This design was run with modified .lib files in place of the original ASAP7 PDK's. Gate delays, capacitances and power were changed (see the excerpt below), so these are not the results of the original ASAP7. The PDK's .lef, .gds and wire RC files are unchanged.

### config.mk
export PLATFORM = asap7
export DESIGN_NAME = fht_frame_sched
export DESIGN_NICKNAME = d
export VERILOG_FILES = /design/src/rtl/fht_frame_sched.sv
export SDC_FILE = /design/constraint.sdc
export NUM_CORES = 1
export LEC_CHECK = 0
export BC_NLDM_LIB_FILES = /design/modified/asap7sc7p5t_AO_RVT_FF_nldm_211120.lib /design/modified/asap7sc7p5t_INVBUF_RVT_FF_nldm_220122.lib /design/modified/asap7sc7p5t_OA_RVT_FF_nldm_211120.lib /design/modified/asap7sc7p5t_SIMPLE_RVT_FF_nldm_211120.lib /design/modified/asap7sc7p5t_SEQ_RVT_FF_nldm_220123.lib
export CAP_MARGIN = 30
export CORE_MARGIN = 0.5
export CORE_UTILIZATION = 40
export CORNER = BC
export CTS_CLUSTER_SIZE = 20
export DETAILED_ROUTE_END_ITERATION = 6
export DONT_BUFFER_PORTS = 1
export MAX_ROUTING_LAYER = M5
export PLACE_DENSITY = 0.53
export SYNTH_ARGS = -nofsm -noshare
export SYNTH_HDL_FRONTEND = slang
export SYNTH_SLANG_ARGS = --single-unit
export TNS_END_PERCENT = 30
### constraint.sdc
# times in ps, capacitances in fF
create_clock -name iCLK -period 550 [get_ports iCLK]
set_input_delay 82.5 -clock iCLK [delete_from_list [all_inputs] [get_ports iCLK]]
set_output_delay 82.5 -clock iCLK [all_outputs]
set_load 5 [all_outputs]
### src/rtl/fht_frame_sched.sv
// Frame scheduler around fht_control: owns the 4-bank sample memory through
// LOAD -> COMPUTE -> UNLOAD and drives the bank mux select and the loader and
// unloader addresses. Every output is registered.
module fht_frame_sched #(
  parameter int unsigned A_BIT  = 8,
  parameter int unsigned RD_LAT = 2,
  parameter int unsigned TO_BIT = 16
) (
  input  logic             iCLK,
  input  logic             iRESET,
  input  logic             iEN,
  input  logic             iDATA_VALID,
  output logic             oDATA_READY,
  output logic             oLD_WE,
  output logic [1:0]       oLD_BANK,
  output logic [A_BIT-1:0] oLD_ADDR,
  output logic             oFHT_START,
  input  logic             iFHT_RDY,
  output logic             oUL_RE,
  output logic [1:0]       oUL_BANK,
  output logic [A_BIT-1:0] oUL_ADDR,
  output logic             oOUT_VALID,
  input  logic             iOUT_READY,
  output logic             oOUT_LAST,
  output logic [1:0]       oOWNER,
  output logic             oFRAME_DONE,
  output logic             oERR
);

  localparam int unsigned K_BIT = A_BIT + 2;
  localparam logic [K_BIT-1:0]  K_LAST    = '1;
  localparam logic [TO_BIT-1:0] TO_LAST   = '1;
  // Busy must be seen within 8 cycles counted from the START pulse:
  // START itself plus WAIT_BUSY cycles with count 0..6.
  localparam logic [TO_BIT-1:0] BUSY_LAST = TO_BIT'(6);
  // UNL_WAIT lasts RD_LAT-1 cycles so data is valid RD_LAT cycles after RE.
  localparam logic [TO_BIT-1:0] WAIT_LAST = TO_BIT'((RD_LAT > 1) ? (RD_LAT - 2) : 0);

  typedef enum logic [2:0] {
    S_IDLE,
    S_LOAD,
    S_START,
    S_WAIT_BUSY,
    S_WAIT_DONE,
    S_UNL_RD,
    S_UNL_WAIT,
    S_UNL_OUT
  } state_t;

  state_t             state_q, state_d;
  logic [K_BIT-1:0]   k_q, k_d;
  logic [TO_BIT-1:0]  cnt_q, cnt_d;

  logic             ready_d, ld_we_d, start_d, re_d, valid_d, last_d, done_d, err_d;
  logic [1:0]       ld_bank_d, ul_bank_d, owner_d;
  logic [A_BIT-1:0] ld_addr_d, ul_addr_d;

  // Next state, sample counter, timeout counter and next registered outputs.
  always_comb begin
    state_d   = state_q;
    k_d       = k_q;
    cnt_d     = cnt_q;
    ld_we_d   = 1'b0;
    ld_bank_d = oLD_BANK;
    ld_addr_d = oLD_ADDR;
    ul_bank_d = oUL_BANK;
    ul_addr_d = oUL_ADDR;
    done_d    = 1'b0;
    err_d     = oERR;
    owner_d   = 2'd0;

    case (state_q)
      S_IDLE: begin
        if (iEN) begin
          state_d = S_LOAD;
          k_d     = '0;
          err_d   = 1'b0;
        end
      end
      S_LOAD: begin
        if (iDATA_VALID) begin
          ld_we_d   = 1'b1;
          ld_bank_d = k_q[1:0];
          ld_addr_d = k_q[K_BIT-1:2];
          k_d       = k_q + K_BIT'(1);
          if (k_q == K_LAST) state_d = S_START;
        end
      end
      S_START: begin
        state_d = S_WAIT_BUSY;
        cnt_d   = '0;
      end
      S_WAIT_BUSY: begin
        if (!iFHT_RDY) begin
          state_d = S_WAIT_DONE;
          cnt_d   = '0;
        end else if (cnt_q == BUSY_LAST) begin
          state_d = S_IDLE;
          err_d   = 1'b1;
        end else begin
          cnt_d = cnt_q + TO_BIT'(1);
        end
      end
      S_WAIT_DONE: begin
        if (iFHT_RDY) begin
          state_d = S_UNL_RD;
          k_d     = '0;
        end else if (cnt_q == TO_LAST) begin
          state_d = S_IDLE;
          err_d   = 1'b1;
        end else begin
          cnt_d = cnt_q + TO_BIT'(1);
        end
      end
      S_UNL_RD: begin
        cnt_d   = '0;
        state_d = (RD_LAT > 1) ? S_UNL_WAIT : S_UNL_OUT;
      end
      S_UNL_WAIT: begin
        if (cnt_q == WAIT_LAST) state_d = S_UNL_OUT;
        else                    cnt_d   = cnt_q + TO_BIT'(1);
      end
      S_UNL_OUT: begin
        if (iOUT_READY) begin
          if (k_q == K_LAST) begin
            done_d = 1'b1;
            k_d    = '0;
            if (iEN) begin
              state_d = S_LOAD;
              err_d   = 1'b0;
            end else begin
              state_d = S_IDLE;
            end
          end else begin
            k_d     = k_q + K_BIT'(1);
            state_d = S_UNL_RD;
          end
        end
      end
      default: state_d = S_IDLE;
    endcase

    // Read address is presented together with the RE strobe.
    if (state_d == S_UNL_RD) begin
      ul_bank_d = k_d[1:0];
      ul_addr_d = k_d[K_BIT-1:2];
    end

    ready_d = (state_d == S_LOAD);
    start_d = (state_d == S_START);
    re_d    = (state_d == S_UNL_RD);
    valid_d = (state_d == S_UNL_OUT);
    last_d  = valid_d && (k_d == K_LAST);

    case (state_d)
      S_LOAD, S_START:                     owner_d = 2'd1;
      S_WAIT_BUSY, S_WAIT_DONE:            owner_d = 2'd2;
      S_UNL_RD, S_UNL_WAIT, S_UNL_OUT:     owner_d = 2'd3;
      default:                             owner_d = 2'd0;
    endcase
  end

  // State, counters and output registers; reset aborts any frame in flight.
  always_ff @(posedge iCLK) begin
    if (iRESET) begin
      state_q     <= S_IDLE;
      k_q         <= '0;
      cnt_q       <= '0;
      oDATA_READY <= 1'b0;
      oLD_WE      <= 1'b0;
      oLD_BANK    <= '0;
      oLD_ADDR    <= '0;
      oFHT_START  <= 1'b0;
      oUL_RE      <= 1'b0;
      oUL_BANK    <= '0;
      oUL_ADDR    <= '0;
      oOUT_VALID  <= 1'b0;
      oOUT_LAST   <= 1'b0;
      oOWNER      <= '0;
      oFRAME_DONE <= 1'b0;
      oERR        <= 1'b0;
    end else begin
      state_q     <= state_d;
      k_q         <= k_d;
      cnt_q       <= cnt_d;
      oDATA_READY <= ready_d;
      oLD_WE      <= ld_we_d;
      oLD_BANK    <= ld_bank_d;
      oLD_ADDR    <= ld_addr_d;
      oFHT_START  <= start_d;
      oUL_RE      <= re_d;
      oUL_BANK    <= ul_bank_d;
      oUL_ADDR    <= ul_addr_d;
      oOUT_VALID  <= valid_d;
      oOUT_LAST   <= last_d;
      oOWNER      <= owner_d;
      oFRAME_DONE <= done_d;
      oERR        <= err_d;
    end
  end

endmodule

### asap7_excerpts/config.mk
# Excerpt of asap7/config.mk
# A value set with ?= is a default, which the design's own settings replace.
export DONT_USE_CELLS          = *x1p*_ASAP7* *xp*_ASAP7*
export DONT_USE_CELLS          += SDF* ICG*
export PLACE_DENSITY ?= 0.60
export MIN_ROUTING_LAYER       ?= M2
export MIN_CLK_ROUTING_LAYER   ?= M4
export MAX_ROUTING_LAYER       ?= M7
### asap7_excerpts/tech.lef
# Excerpt of asap7/lef/asap7_tech_1x_201209.lef
LAYER M2
  TYPE ROUTING ;
  DIRECTION HORIZONTAL ;
  WIDTH 0.018 ;
  PITCH 0.045 0.036 ;
END M2
LAYER M3
  TYPE ROUTING ;
  DIRECTION VERTICAL ;
  PITCH 0.036 ;
  WIDTH 0.018 ;
END M3
LAYER M4
  TYPE ROUTING ;
  DIRECTION HORIZONTAL ;
  PITCH 0.048 ;
  WIDTH 0.024 ;
END M4
LAYER M5
  TYPE ROUTING ;
  DIRECTION VERTICAL ;
  PITCH 0.048 ;
  WIDTH 0.024 ;
END M5
LAYER M6
  TYPE ROUTING ;
  DIRECTION HORIZONTAL ;
  PITCH 0.064 ;
  WIDTH 0.032 ;
END M6
LAYER M7
  TYPE ROUTING ;
  DIRECTION VERTICAL ;
  PITCH 0.064 ;
  WIDTH 0.032 ;
  TYPE ROUTING ;
  DIRECTION VERTICAL ;
END M7
# Excerpt of asap7/lef/asap7sc7p5t_28_R_1x_220121a.lef
SITE asap7sc7p5t
  CLASS CORE ;
  SIZE 0.054 BY 0.270 ;
END asap7sc7p5t
### asap7_excerpts/setRC.tcl
# Excerpt of asap7/setRC.tcl
# Resistance in kohm and capacitance in fF, per um of wire. Final timing uses extracted values instead.
set_layer_rc -layer M2 -resistance 4.62311E-02 -capacitance 1.84542E-01
set_layer_rc -layer M3 -resistance 3.63251E-02 -capacitance 1.53955E-01
set_layer_rc -layer M4 -resistance 2.03083E-02 -capacitance 1.89434E-01
set_layer_rc -layer M5 -resistance 1.93005E-02 -capacitance 1.71593E-01
set_layer_rc -layer M6 -resistance 1.18619E-02 -capacitance 1.76146E-01
set_layer_rc -layer M7 -resistance 1.25311E-02 -capacitance 1.47030E-01
set_wire_rc -signal -resistance 3.23151E-02 -capacitance 1.73323E-01
set_wire_rc -clock -resistance 5.13971E-02 -capacitance 1.44549E-01
### asap7_excerpts/modified/cells.lib
/* modified .lib (not the original values) */
/* An excerpt, not the whole library; the values are the modified ones that the flow read. It holds,
   for a selection of cell families, the type with the most total area after synthesis (run 1). Some
   cells of the worst setup path after synthesis (run 1) are included. Delay tables are given for
   some arcs of that path, cut to the rows and columns near its slews and loads. Of an arc's
   conditions, only those that set its delay on the path are kept. Further tables are examples, with
   their first few index points only. Units and nominal conditions, the same in each file, are given
   once. Everything else is left out. */
/* /design/modified/asap7sc7p5t_AO_RVT_FF_nldm_211120.lib (modified) */
library (asap7sc7p5t_AO_RVT_FF_nldm_211120) {
  delay_model : table_lookup;
  capacitive_load_unit (1,ff);
  leakage_power_unit : "1pW";
  time_unit : "1ps";
  voltage_unit : "1V";
  nom_voltage : 0.77;
  lu_table_template (delay_template_7x7_x1) {
    variable_1 : input_net_transition;
    variable_2 : total_output_net_capacitance;
  }
  power_lut_template (power_template_7x7_x1) {
    variable_1 : input_transition_time;
    variable_2 : total_output_net_capacitance;
  }
  cell (AO21x1_ASAP7_75t_R) {
    area : 0.08748;
    leakage_power () {
      value : 81.1949;
    }
    pin (Y) {
      direction : output;
      function : "(A1 * A2) + (B)";
      internal_power () {
        related_pin : "B";
        when : "(!A1 * !A2)";
        rise_power (power_template_7x7_x1) {
          index_1 ("5, 10");
          index_2 ("0.72, 1.44, 2.88");
          values ( \
            "0.224213, 0.234761, 0.243909", \
            "0.213448, 0.222127, 0.231595" \
          );
        }
      }
    }
    pin (A1) {
      direction : input;
      capacitance : 0.73781;
    }
    pin (A2) {
      direction : input;
      capacitance : 0.754666;
    }
    pin (B) {
      direction : input;
      capacitance : 0.755011;
    }
  }
  cell (AO221x1_ASAP7_75t_R) {
    area : 0.1458;
    pin (Y) {
      direction : output;
      function : "(A1 * A2) + (B1 * B2) + (C)";
      timing () {
        related_pin : "C";
        timing_sense : positive_unate;
        timing_type : combinational;
        when : "(A1 * !A2 * B1 * !B2)";
        cell_fall (delay_template_7x7_x1) {
          index_1 ("5, 10, 20");
          index_2 ("0.72, 1.44, 2.88");
          values ( \
            "24.7546, 27.7822, 32.8152", \
            "26.0817, 29.1202, 34.1503", \
            "28.752, 31.7819, 36.82" \
          );
        }
      }
    }
    pin (A1) {
      direction : input;
      capacitance : 0.624034;
    }
    pin (A2) {
      direction : input;
      capacitance : 0.583352;
    }
    pin (B1) {
      direction : input;
      capacitance : 0.678818;
    }
    pin (B2) {
      direction : input;
      capacitance : 0.639727;
    }
    pin (C) {
      direction : input;
      capacitance : 0.63595;
    }
  }
}
/* /design/modified/asap7sc7p5t_INVBUF_RVT_FF_nldm_220122.lib (modified) */
library (asap7sc7p5t_INVBUF_RVT_FF_nldm_211120) {
  lu_table_template (delay_template_7x7_x1) {
    variable_1 : input_net_transition;
    variable_2 : total_output_net_capacitance;
  }
  power_lut_template (power_template_7x7_x1) {
    variable_1 : input_transition_time;
    variable_2 : total_output_net_capacitance;
  }
  cell (BUFx2_ASAP7_75t_R) {
    area : 0.0729;
    leakage_power () {
      value : 67.8433;
    }
    pin (Y) {
      direction : output;
      function : "A";
      timing () {
        related_pin : "A";
        timing_sense : positive_unate;
        timing_type : combinational;
        cell_rise (delay_template_7x7_x1) {
          index_1 ("5, 10, 20");
          index_2 ("5.76, 11.52, 23.04");
          values ( \
            "22.3264, 31.328, 49.0237", \
            "24.1112, 33.1112, 50.802", \
            "27.2523, 36.251, 53.9544" \
          );
        }
      }
    }
    pin (A) {
      direction : input;
      capacitance : 0.675139;
    }
  }
  cell (INVx1_ASAP7_75t_R) {
    area : 0.04374;
    leakage_power () {
      value : 36.8563;
    }
    pin (Y) {
      direction : output;
      function : "!A";
      timing () {
        related_pin : "A";
        timing_sense : negative_unate;
        timing_type : combinational;
        cell_rise (delay_template_7x7_x1) {
          index_1 ("5, 10, 20");
          index_2 ("0.72, 1.44");
          values ( \
            "4.63325, 6.39499", \
            "5.95176, 7.89517", \
            "7.81771, 10.3991" \
          );
        }
      }
      internal_power () {
        related_pin : "A";
        rise_power (power_template_7x7_x1) {
          index_1 ("5, 10");
          index_2 ("0.72, 1.44, 2.88");
          values ( \
            "0.270077, 0.278155, 0.284782", \
            "0.260038, 0.264899, 0.269819" \
          );
        }
      }
    }
    pin (A) {
      direction : input;
      capacitance : 0.875156;
    }
  }
}
/* /design/modified/asap7sc7p5t_OA_RVT_FF_nldm_211120.lib (modified) */
library (asap7sc7p5t_OA_RVT_FF_nldm_211120) {
  lu_table_template (delay_template_7x7_x1) {
    variable_1 : input_net_transition;
    variable_2 : total_output_net_capacitance;
  }
  cell (OA211x2_ASAP7_75t_R) {
    area : 0.11664;
    leakage_power () {
      value : 97.7843;
    }
    pin (Y) {
      direction : output;
      function : "(A1 * B * C) + (A2 * B * C)";
      timing () {
        related_pin : "A1";
        timing_sense : positive_unate;
        timing_type : combinational;
        cell_rise (delay_template_7x7_x1) {
          index_1 ("40, 80, 160");
          index_2 ("1.44, 2.88");
          values ( \
            "36.4018, 40.1669", \
            "44.1537, 47.9281", \
            "53.8697, 57.8954" \
          );
        }
      }
    }
    pin (A1) {
      direction : input;
      capacitance : 0.633164;
    }
    pin (A2) {
      direction : input;
      capacitance : 0.66739;
    }
    pin (B) {
      direction : input;
      capacitance : 0.51131;
    }
    pin (C) {
      direction : input;
      capacitance : 0.523295;
    }
  }
  cell (OA33x2_ASAP7_75t_R) {
    area : 0.1458;
    pin (Y) {
      direction : output;
      function : "(A1 * B1) + (A1 * B2) + (A1 * B3) + (A2 * B1) + (A2 * B2) + (A2 * B3) + (A3 * B1) + (A3 * B2) + (A3 * B3)";
      timing () {
        related_pin : "B1";
        timing_sense : positive_unate;
        timing_type : combinational;
        when : "(A1 * !A2 * !A3 * !B2 * !B3)";
        cell_fall (delay_template_7x7_x1) {
          index_1 ("10, 20");
          index_2 ("1.44, 2.88, 5.76");
          values ( \
            "34.9761, 39.2631, 46.0333", \
            "36.9937, 41.2786, 48.0354" \
          );
        }
      }
    }
    pin (A1) {
      direction : input;
      capacitance : 0.676881;
    }
    pin (A2) {
      direction : input;
      capacitance : 0.642806;
    }
    pin (A3) {
      direction : input;
      capacitance : 0.717844;
    }
    pin (B1) {
      direction : input;
      capacitance : 0.717019;
    }
    pin (B2) {
      direction : input;
      capacitance : 0.694292;
    }
    pin (B3) {
      direction : input;
      capacitance : 0.759194;
    }
  }
}
/* /design/modified/asap7sc7p5t_SIMPLE_RVT_FF_nldm_211120.lib (modified) */
library (asap7sc7p5t_SIMPLE_RVT_FF_nldm_250407) {
  lu_table_template (delay_template_7x7) {
    variable_1 : input_net_transition;
    variable_2 : total_output_net_capacitance;
  }
  cell (AND2x2_ASAP7_75t_R) {
    area : 0.08748;
    cell_leakage_power : 137.084;
    leakage_power () {
      value : 137.084;
    }
    pin (Y) {
      direction : output;
      function : "(A * B)";
    }
    pin (A) {
      direction : input;
      capacitance : 0.83698;
    }
    pin (B) {
      direction : input;
      capacitance : 0.853976;
    }
  }
  cell (AND3x2_ASAP7_75t_R) {
    area : 0.10206;
    pin (Y) {
      direction : output;
      function : "(A * B * C)";
      timing () {
        related_pin : "C";
        timing_sense : positive_unate;
        timing_type : combinational;
        cell_fall (delay_template_7x7) {
          index_1 ("5, 10, 20");
          index_2 ("2.88, 5.76");
          values ( \
            "14.3573, 17.8441", \
            "15.9698, 19.4628", \
            "18.9783, 22.4845" \
          );
        }
      }
    }
    pin (A) {
      direction : input;
      capacitance : 0.968106;
    }
    pin (B) {
      direction : input;
      capacitance : 0.906256;
    }
    pin (C) {
      direction : input;
      capacitance : 0.955367;
    }
  }
  cell (NAND2x1_ASAP7_75t_R) {
    area : 0.08748;
    cell_leakage_power : 94.1994;
    leakage_power () {
      value : 94.1994;
    }
    pin (Y) {
      direction : output;
      function : "(!A) + (!B)";
      timing () {
        related_pin : "B";
        timing_sense : negative_unate;
        timing_type : combinational;
        cell_rise (delay_template_7x7) {
          index_1 ("5, 10, 20");
          index_2 ("5.76, 11.52, 23.04");
          values ( \
            "22.1585, 39.0054, 72.5542", \
            "24.0087, 40.9095, 74.5124", \
            "27.7704, 44.7324, 78.3724" \
          );
        }
      }
    }
    pin (A) {
      direction : input;
      capacitance : 1.49978;
    }
    pin (B) {
      direction : input;
      capacitance : 1.50196;
    }
  }
  cell (NOR2x1_ASAP7_75t_R) {
    area : 0.08748;
    cell_leakage_power : 36.6983;
    leakage_power () {
      value : 36.6983;
    }
    pin (Y) {
      direction : output;
      function : "(!A * !B)";
    }
    pin (A) {
      direction : input;
      capacitance : 1.45985;
    }
    pin (B) {
      direction : input;
      capacitance : 1.47961;
    }
  }
  cell (NOR3x1_ASAP7_75t_R) {
    area : 0.16038;
    pin (Y) {
      direction : output;
      function : "(!A * !B * !C)";
      timing () {
        related_pin : "C";
        timing_sense : negative_unate;
        timing_type : combinational;
        cell_fall (delay_template_7x7) {
          index_1 ("10, 20, 40");
          index_2 ("0.72, 1.44, 2.88");
          values ( \
            "11.6126, 13.6101, 17.4154", \
            "14.7493, 16.8933, 20.7542", \
            "19.3127, 22.0368, 26.8088" \
          );
        }
      }
    }
    pin (A) {
      direction : input;
      capacitance : 1.92321;
    }
    pin (B) {
      direction : input;
      capacitance : 1.8713;
    }
    pin (C) {
      direction : input;
      capacitance : 1.81865;
    }
  }
  cell (OR3x1_ASAP7_75t_R) {
    area : 0.08748;
    cell_leakage_power : 85.1838;
    leakage_power () {
      value : 85.1838;
    }
    pin (Y) {
      direction : output;
      function : "(A) + (B) + (C)";
      timing () {
        related_pin : "A";
        timing_sense : positive_unate;
        timing_type : combinational;
        cell_rise (delay_template_7x7) {
          index_1 ("5, 10");
          index_2 ("0.72, 1.44, 2.88");
          values ( \
            "8.58756, 10.3768, 13.7306", \
            "9.79729, 11.5888, 14.949" \
          );
        }
      }
    }
    pin (A) {
      direction : input;
      capacitance : 0.640621;
    }
    pin (B) {
      direction : input;
      capacitance : 0.600923;
    }
    pin (C) {
      direction : input;
      capacitance : 0.633343;
    }
  }
  cell (XOR2x2_ASAP7_75t_R) {
    area : 0.16038;
    cell_leakage_power : 214.499;
    leakage_power () {
      value : 214.499;
    }
    pin (Y) {
      direction : output;
      function : "(A * !B) + (!A * B)";
      timing () {
        related_pin : "A";
        timing_sense : non_unate;
        timing_type : combinational;
        cell_rise (delay_template_7x7) {
          index_1 ("5, 10");
          index_2 ("1.44, 2.88");
          values ( \
            "22.2974, 24.7928", \
            "23.7137, 26.2132" \
          );
        }
      }
    }
    pin (A) {
      direction : input;
      capacitance : 1.18503;
    }
    pin (B) {
      direction : input;
      capacitance : 1.28727;
    }
  }
}
/* /design/modified/asap7sc7p5t_SEQ_RVT_FF_nldm_220123.lib (modified) */
library (asap7sc7p5t_SEQ_RVT_FF_nldm_220123) {
  lu_table_template (delay_template_7x7) {
    variable_1 : input_net_transition;
    variable_2 : total_output_net_capacitance;
  }
  power_lut_template (passive_power_template_7x1) {
    variable_1 : input_transition_time;
  }
  cell (DFFHQNx1_ASAP7_75t_R) {
    area : 0.2916;
    leakage_power () {
      value : 141.656;
    }
    pin (QN) {
      direction : output;
      function : "IQN";
      timing () {
        related_pin : "CLK";
        timing_sense : non_unate;
        timing_type : rising_edge;
        cell_rise (delay_template_7x7) {
          index_1 ("5, 10, 20");
          index_2 ("0.72, 1.44, 2.88");
          values ( \
            "47.932, 52.6624, 60.3967", \
            "50.1655, 54.8394, 62.5825", \
            "53.8062, 58.5395, 66.2724" \
          );
        }
      }
    }
    pin (CLK) {
      direction : input;
      capacitance : 0.595091;
      internal_power () {
        when : "(!D * !QN)";
        fall_power (passive_power_template_7x1) {
          index_1 ("5, 10, 20");
          values ( \
            "1.06571, 1.05711, 1.04945" \
          );
        }
      }
    }
    pin (D) {
      direction : input;
      capacitance : 0.708339;
    }
    ff (IQN,IQNN) {
      clocked_on : "CLK";
      next_state : "!D";
    }
  }
}
Results with the modified .lib:
### Use of the excerpt's cells after synthesis (run 1)

Cells by type
* DFFHQNx1: number 59, total area 17.204 um^2
* AO21x1: number 37, total area 3.237 um^2
* INVx1: number 59, total area 2.581 um^2
* AND2x2: number 29, total area 2.537 um^2
* NAND2x1: number 24, total area 2.100 um^2
* OA211x2: number 18, total area 2.100 um^2
* NOR2x1: number 19, total area 1.662 um^2
* OR3x1: number 18, total area 1.575 um^2
* BUFx2: number 12, total area 0.875 um^2
* XOR2x2: number 3, total area 0.481 um^2
* NOR3x1: number 2, total area 0.321 um^2
* AO221x1: number 1, total area 0.146 um^2
* OA33x2: number 1, total area 0.146 um^2
* AND3x2: number 1, total area 0.102 um^2
* types not in the excerpt (24): number 112, total area 12.903 um^2
* all cells: number 395, total area 47.968 um^2

### Cell delays on the worst setup path before layout (run 1)

No wires, ideal clock.

* kind: in2reg
* input arrival: 82.5 ps

Arc by arc
* BUFx2: pins A to Y, edge in and out rise to rise, input transition 0.0 ps, fanout 6, output load 6.34 fF, arc delay 21.4 ps
* NOR3x1: pins C to Y, edge in and out rise to fall, input transition 25.1 ps, fanout 1, output load 0.76 fF, arc delay 16.0 ps
* OA21x2: pins A2 to Y, edge in and out fall to fall, input transition 16.8 ps, fanout 1, output load 0.64 fF, arc delay 24.7 ps
* AO221x1: pins C to Y, edge in and out fall to fall, input transition 8.1 ps, fanout 2, output load 1.36 fF, arc delay 28.3 ps
* OA33x2: pins B1 to Y, edge in and out fall to fall, input transition 14.5 ps, fanout 2, output load 1.55 fF, arc delay 36.2 ps
* AND3x2: pins C to Y, edge in and out fall to fall, input transition 16.4 ps, fanout 3, output load 3.81 fF, arc delay 19.0 ps
* NAND2x1: pins B to Y, edge in and out fall to rise, input transition 11.6 ps, fanout 10, output load 7.18 fF, arc delay 28.8 ps
* OA211x2: pins A1 to Y, edge in and out rise to rise, input transition 54.7 ps, fanout 1, output load 0.71 fF, arc delay 37.3 ps

* arrival: 294.3 ps
* required time: 528.8 ps
* setup slack: 234.5 ps

Results with the modified .lib:
==> results of run 1 <==
[registers in the layout, indices dropped and copies added (netlist names), 2 cells and up]
signal,flops
oOWNER,2
state_q,3
cnt_q,16
oUL_ADDR,8
k_q,10
oUL_BANK,2
oLD_BANK,2
oLD_ADDR,8
[cell type report]
class / count / share of cell area [%]
Sequential cell: 59 / 34.4
Multi-Input combinational cell: 251 / 51.4
Clock inverter: 3 / 0.408
Tap cell: 80 / 4.66
Clock buffer: 13 / 3.99
Inverter: 59 / 5.15
[stage by stage]
| stage | cells | power, uW | hold slack (ps) |
|---|---|---|---|
| final | 465 | 565 | 18.5 |
| after global routing | 465 | 576 | 14.6 |
| after CTS | 465 | 567 | 15.3 |
| after detailed placement | 449 | 344 | 63.4 |
| after global placement | 449 | 344 | 63.3 |
| after floorplan | 395 | 350 | 60.1 |
[final timing paths]
kind	startpoint	to	slack, ps	depth (start not counted)
setup / recovery	state_q[1]	oUL_ADDR[2]	143	7
hold / removal	iRESET	cnt_q[2]	18	1
setup reg to reg	state_q[1]	oUL_ADDR[2]	143	7
hold reg to reg	cnt_q[5]	cnt_q[5]	63	1
[critical path, stage by stage (launching register included)]
cell and delay [ps]:
DFFHQNx1 131, INVx1 43, AND3x1 32, AO221x1 35, OA33x2 38, AND3x2 28, NAND2x1 41, OA211x2 42
[cell usage after synthesis, types with 7 or more instances]
master,instances
DFFHQNx1,59
INVx1,59
AO21x1,37
AND2x2,29
NAND2x1,24
AND3x1,22
NOR2x1,19
OA211x2,18
OR3x1,18
BUFx2,12
AO32x1,10
OR4x1,9
OA21x2,8
AND4x1,7
OR2x2,7
[layer usage]
layer / wire, microns / part of all wire [%]
M2: 399 / 43
M3: 414 / 45
M4: 86 / 9.3
M5: 23 / 2.5
M6: 0 / 0
M7: 0 / 0
[cells by family (layout without fill, tap and decap cells)]
group / count (synthesis) / count (layout)
compound gates: 98 / 98
buf+inv: 85 / 75
simple gates: 148 / 148
xor+xnor: 5 / 5
flops: 59 / 59
[report_power, final]
| part | internal [uW] | switching, uW | total (uW) |
|---|---|---|---|
| sequential | 247 | 8.16 | 255 |
| combinational | 34.5 | 45.0 | 79.5 |
| clock | 155 | 74.5 | 230 |
==> impl_metrics.yaml, run 1 <==
sta:
  rsz0062_at_grt: "false"
  min_period_over_period_pct: 74.0
  timing.final.crit_period_ps: 407
  layout_setup_ws_ps: 143
  hold_violations: 0
  final.setup_skew_ps: 3.93
  max_slew_margin_pct: 44.0
  setup_violations: 0
  max_freq_mhz: 2460
  maxSlewViolCount: 0
  worst_pin_slew_ps: 179
  tns_ps: 0
logic_synthesis:
  ys_seq_area_share_pct: 35.9
  netlist_instances: 395
  yosys.area_share.simple_pct: 28.5
  syn_area_sq_um: 48.0
  synth_fa_ha_area_share_pct: 0
  synth_xor_area_share_pct: 1.67
  syn_area_per_cell_sq_um: 0.121
  synth-main-ff-cell: "DFFHQNx1"
  synth_top_area_cell: "DFFHQNx1"
  mappedNetlistNets: 401
  synth_compound_area_share_pct: 23.5
  ys_ff_latch: 59
  ys_top_cells_by_area: "DFFHQNx1 36%, AO21x1 6.7%, INVx1 5.4%, AND2x2 5.3%, NAND2x1 4.4%"
  synth_top_area_share_pct: 35.9
  ys.warnings.count: 1
  synth_comb_area_leader: "simple AND/OR/NAND/NOR gates"
  synth.distinct_cells: 38
  async_flop_share_pct: 0
detailed_routing:
  wl_per_cell_microns: 1.99
  num_vias: 3369
  vias_per_cell: 7.25
  ant_nets: 0
  first_pass_iters: 4
  wirelength_microns: 924
  drtIter0Drc: 82
  drc: 0
final_layout:
  multiInputGateArea_sq_um: 25.8
  fin_util_pct: 42.5
  drive_gt1_share_pct: 23.6
  layout.cells.most_common_list: "59 x INVx1, 59 x DFFHQNx1, 37 x AO21x1"
  areaGrowthSynthToFinish_pct: 4.41
  fillers: 604
  finalNetCount: 386
  seqCellArea_sq_um: 17.2
  final_area_sq_um: 50.1
  diodes: 0
global_route:
  grt_pass1_vias: 2941
  grt_most_used_layer: "M2"
  globalRoutem4Util_pct: 3.03
  grt_first_pass_wirelength_microns: 1450
  grt_max_degree: 36
  m3_usage_pct: 14.7
  grtUsagem2_pct: 19.8
  grt_use_total_pct: 10.6
  gr-total-overflow: 0
clock_tree:
  clkSlewWorstSetupHoldPaths_ps: 20
  clock-sinks: 59
  clockBufferDepth: 2
  hold_buffers: 0
  postCtsSetupRepairBufs: 0
  cts-root-buf: "BUFx4"
  numCtsBuffers: 9
  cts_resized: 0
  cts_tree: "done"
  clk_latency_ps: 57
  htree_levels: 3
place:
  placed_area_sq_um: 47.9
  pre_cts_ws_ps: 146
  io_buffers: 0
  gp_congestion: 0.597
  post-dp-hpwl_microns: 657
pwr:
  ir_worst_vdd_mv: 5.26
  p_leak_uw: 0.0335
  powerDensity_mw_per_mm2: 11300
setup_path:
  worstPathRequired_ps: 593
  cp-end-kind: "flop"
  crit_type: "reg -> reg"
  worstPathArrival_ps: 450
  cp-start-kind: "flop"
  critPathMaxFanout: 16
floorplanning:
  coreArea_sq_um: 118
  die_x_microns: 12.0
  dieArea_sq_um: 143
  initial_utilization_pct: 40.7
  num_io_pins: 36
  die_h_microns: 12.0
  rows: 40
job:
  max_cap_violations: 0
run_status:
  status: "completed"
worst_hold_path:
  min_path_type: "in -> reg"
Note: power is estimated with default switching activity, not from simulation.
==> run 2: changes to the inputs <==
- ABC_AREA: default -> 1
- clock period: 550 -> 410 ps (I/O delays scaled with it)
Results with the modified .lib:
==> impl_metrics.yaml, run 2 <==
sta:
  tns_ps: 0
  timing.final.crit_period_ps: 361
  maxSlewViolCount: 0
  min_period_over_period_pct: 88.0
  hold_violations: 0
  max_slew_margin_pct: 62.8
  setup_violations: 0
  rsz0062_at_grt: "false"
  final.setup_skew_ps: 3.30
  worst_pin_slew_ps: 119
  max_freq_mhz: 2770
global_route:
  grt_first_pass_wirelength_microns: 1570
  grt_use_total_pct: 10.8
  grt_max_degree: 20
  grt_pass1_vias: 3232
  gr-total-overflow: 0
logic_synthesis:
  synth.distinct_cells: 30
  netlist_instances: 445
  async_flop_share_pct: 0
  syn_area_per_cell_sq_um: 0.115
  synth_common_cells: "79 x INVx1, 59 x DFFHQNx1, 41 x NOR2x1, 34 x AOI21x1, 34 x NAND2x1"
  synth_top_area_cell: "DFFHQNx1"
  ys_ff_latch: 59
  mappedNetlistNets: 451
  syn_area_sq_um: 51.2
  ys_seq_area_share_pct: 33.6
  synth-main-ff-cell: "DFFHQNx1"
  synth_top_area_share_pct: 33.6
  ys_top_cells_by_area: "DFFHQNx1 34%, AOI21x1 7.7%, NOR2x1 7.0%, INVx1 6.8%, NAND2x1 5.8%"
  ys.warnings.count: 1
  yosysMostFrequentCell: "INVx1"
final_layout:
  layout.cells.most_common_list: "79 x INVx1, 59 x DFFHQNx1, 41 x NOR2x1"
  top_register: "cnt_q"
  largest_reg_flops: 16
  reg_top3: "cnt_q x16, k_q x10"
  drive_gt1_share_pct: 23.6
  final_area_sq_um: 54.1
  fillers: 689
  final_common_cell: "INVx1"
  finalNetCount: 456
  diodes: 0
  areaGrowthSynthToFinish_pct: 5.64
clock_tree:
  cts_tree: "done"
  clk_latency_ps: 56
  clockBufferDepth: 2
  clkSlewWorstSetupHoldPaths_ps: 19
  postCtsSetupRepairBufs: 0
  htree_levels: 3
  cts-root-buf: "BUFx4"
  clock-sinks: 59
  numCtsBuffers: 9
detailed_routing:
  wirelength_microns: 983
  drtIter0Drc: 41
  drc: 0
  first_pass_iters: 2
  ant_nets: 0
  vias_per_cell: 6.55
  wl_per_cell_microns: 1.83
  num_vias: 3510
setup_path:
  r2r_setup_slack_ps: 49
  worstPathArrival_ps: 399
  rr_startpoint: "state_q[1]"
  crit_type: "reg -> reg"
  cp-start-kind: "flop"
  worstPathRequired_ps: 448
  startpoint: "state_q[1]"
  cp-end-kind: "flop"
  critPathMaxFanout: 11
worst_hold_path:
  hp-start: "iRESET"
  min_path_type: "in -> reg"
floorplanning:
  num_io_pins: 36
  dieArea_sq_um: 152
  coreArea_sq_um: 124
  rows: 41
  initial_utilization_pct: 41.2
  die_x_microns: 12.3
  die_h_microns: 12.3
pwr:
  p_leak_uw: 0.0369
  total_power_uw: 588
  ir_worst_vdd_mv: 7.01
  powerDensity_mw_per_mm2: 10900
place:
  gp_congestion: 0.528
  io_buffers: 0
  post-dp-hpwl_microns: 723
  placed_area_sq_um: 52.5
job:
  max_cap_violations: 0
run_status:
  status: "completed"
==> run 2: cell families (layout without fill, tap and decap cells) <==
group | after synthesis | in the layout | share of synthesized area (%)
AO/OA/AOI/OAI | 97 | 97 | 20.6
XOR/XNOR | 3 | 3 | 0.940
buffers and inverters | 101 | 110 | 10.8
flip-flops | 59 | 59 | 33.6
AND/OR/NAND/NOR | 185 | 185 | 34.0
==> run 2: per-layer routing <==
| layer | wire length, microns | vias up | GRT usage [%] | share of wire [%] |
|---|---|---|---|---|
| M4 | 53 | 30 | 2.21 | 5.4 |
| M3 | 453 | 117 | 15.3 | 46 |
| M2 | 445 | 1917 | 20.4 | 45 |
| M6 | 0 | 0 | - | 0 |
| M7 | 0 | - | - | 0 |
| M1 | - | 1446 | - | - |
| M5 | 30 | 0 | 3.00 | 3.1 |
==> run 2: timing repair <==
action | 4_1_cts | 5_1_grt
hold buffers | 3 | 0
resized for setup | 0 | 0
endpoints found under the hold margin | 9 | 0
==> run 2: area by class of cell <==
| class | instances | area (sq um) | share of cell area [%] |
|---|---|---|---|
| clock inverter | 3 | 0.175 | 0.324 |
| sequential | 59 | 17.2 | 31.8 |
| inverter | 85 | 3.83 | 7.09 |
| timing repair buffer | 10 | 0.831 | 1.54 |
| clock buffer | 12 | 1.18 | 2.18 |
| multi-input combinational | 285 | 28.4 | 52.6 |
| tap | 82 | 2.39 | 4.42 |
==> run 2: worst paths after layout <==
check                                   end  cells past startpoint
worst max-delay path            oUL_BANK[1]                     12
worst min-delay path               cnt_q[4]                      2
worst max register to register  oUL_BANK[1]                     12
worst min register to register     cnt_q[6]                      1
==> run 2: power by group <==
group / internal [uW] / switching, uW
logic: 24.7 / 38.4
clock network: 110 / 88.1
registers: 324 / 3.13
==> run 2: critical path: stages, from the launching register on <==
cell	delay (ps)
DFFHQNx1	97
INVx2	28
NOR2x1	21
NOR2x1	13
INVx1	11
NOR2x1	10
AND2x2	17
NOR2x1	7
OR2x2	16
AOI21x1	45
BUFx3	43
OAI21x1	14
AOI21x1	15
==> run 2: stage by stage <==
stage	utilization, %	setup WS, ps	instances	hold WS [ps]
final	43.5	49.1	536	7.08
after global routing	43.5	35.6	536	5.29
after CTS	43.5	50.6	536	5.43
after detailed placement	42.2	57.2	518	58.3
after global placement	42.2	59.7	518	57.1
after floorplan	-	103	445	54.6
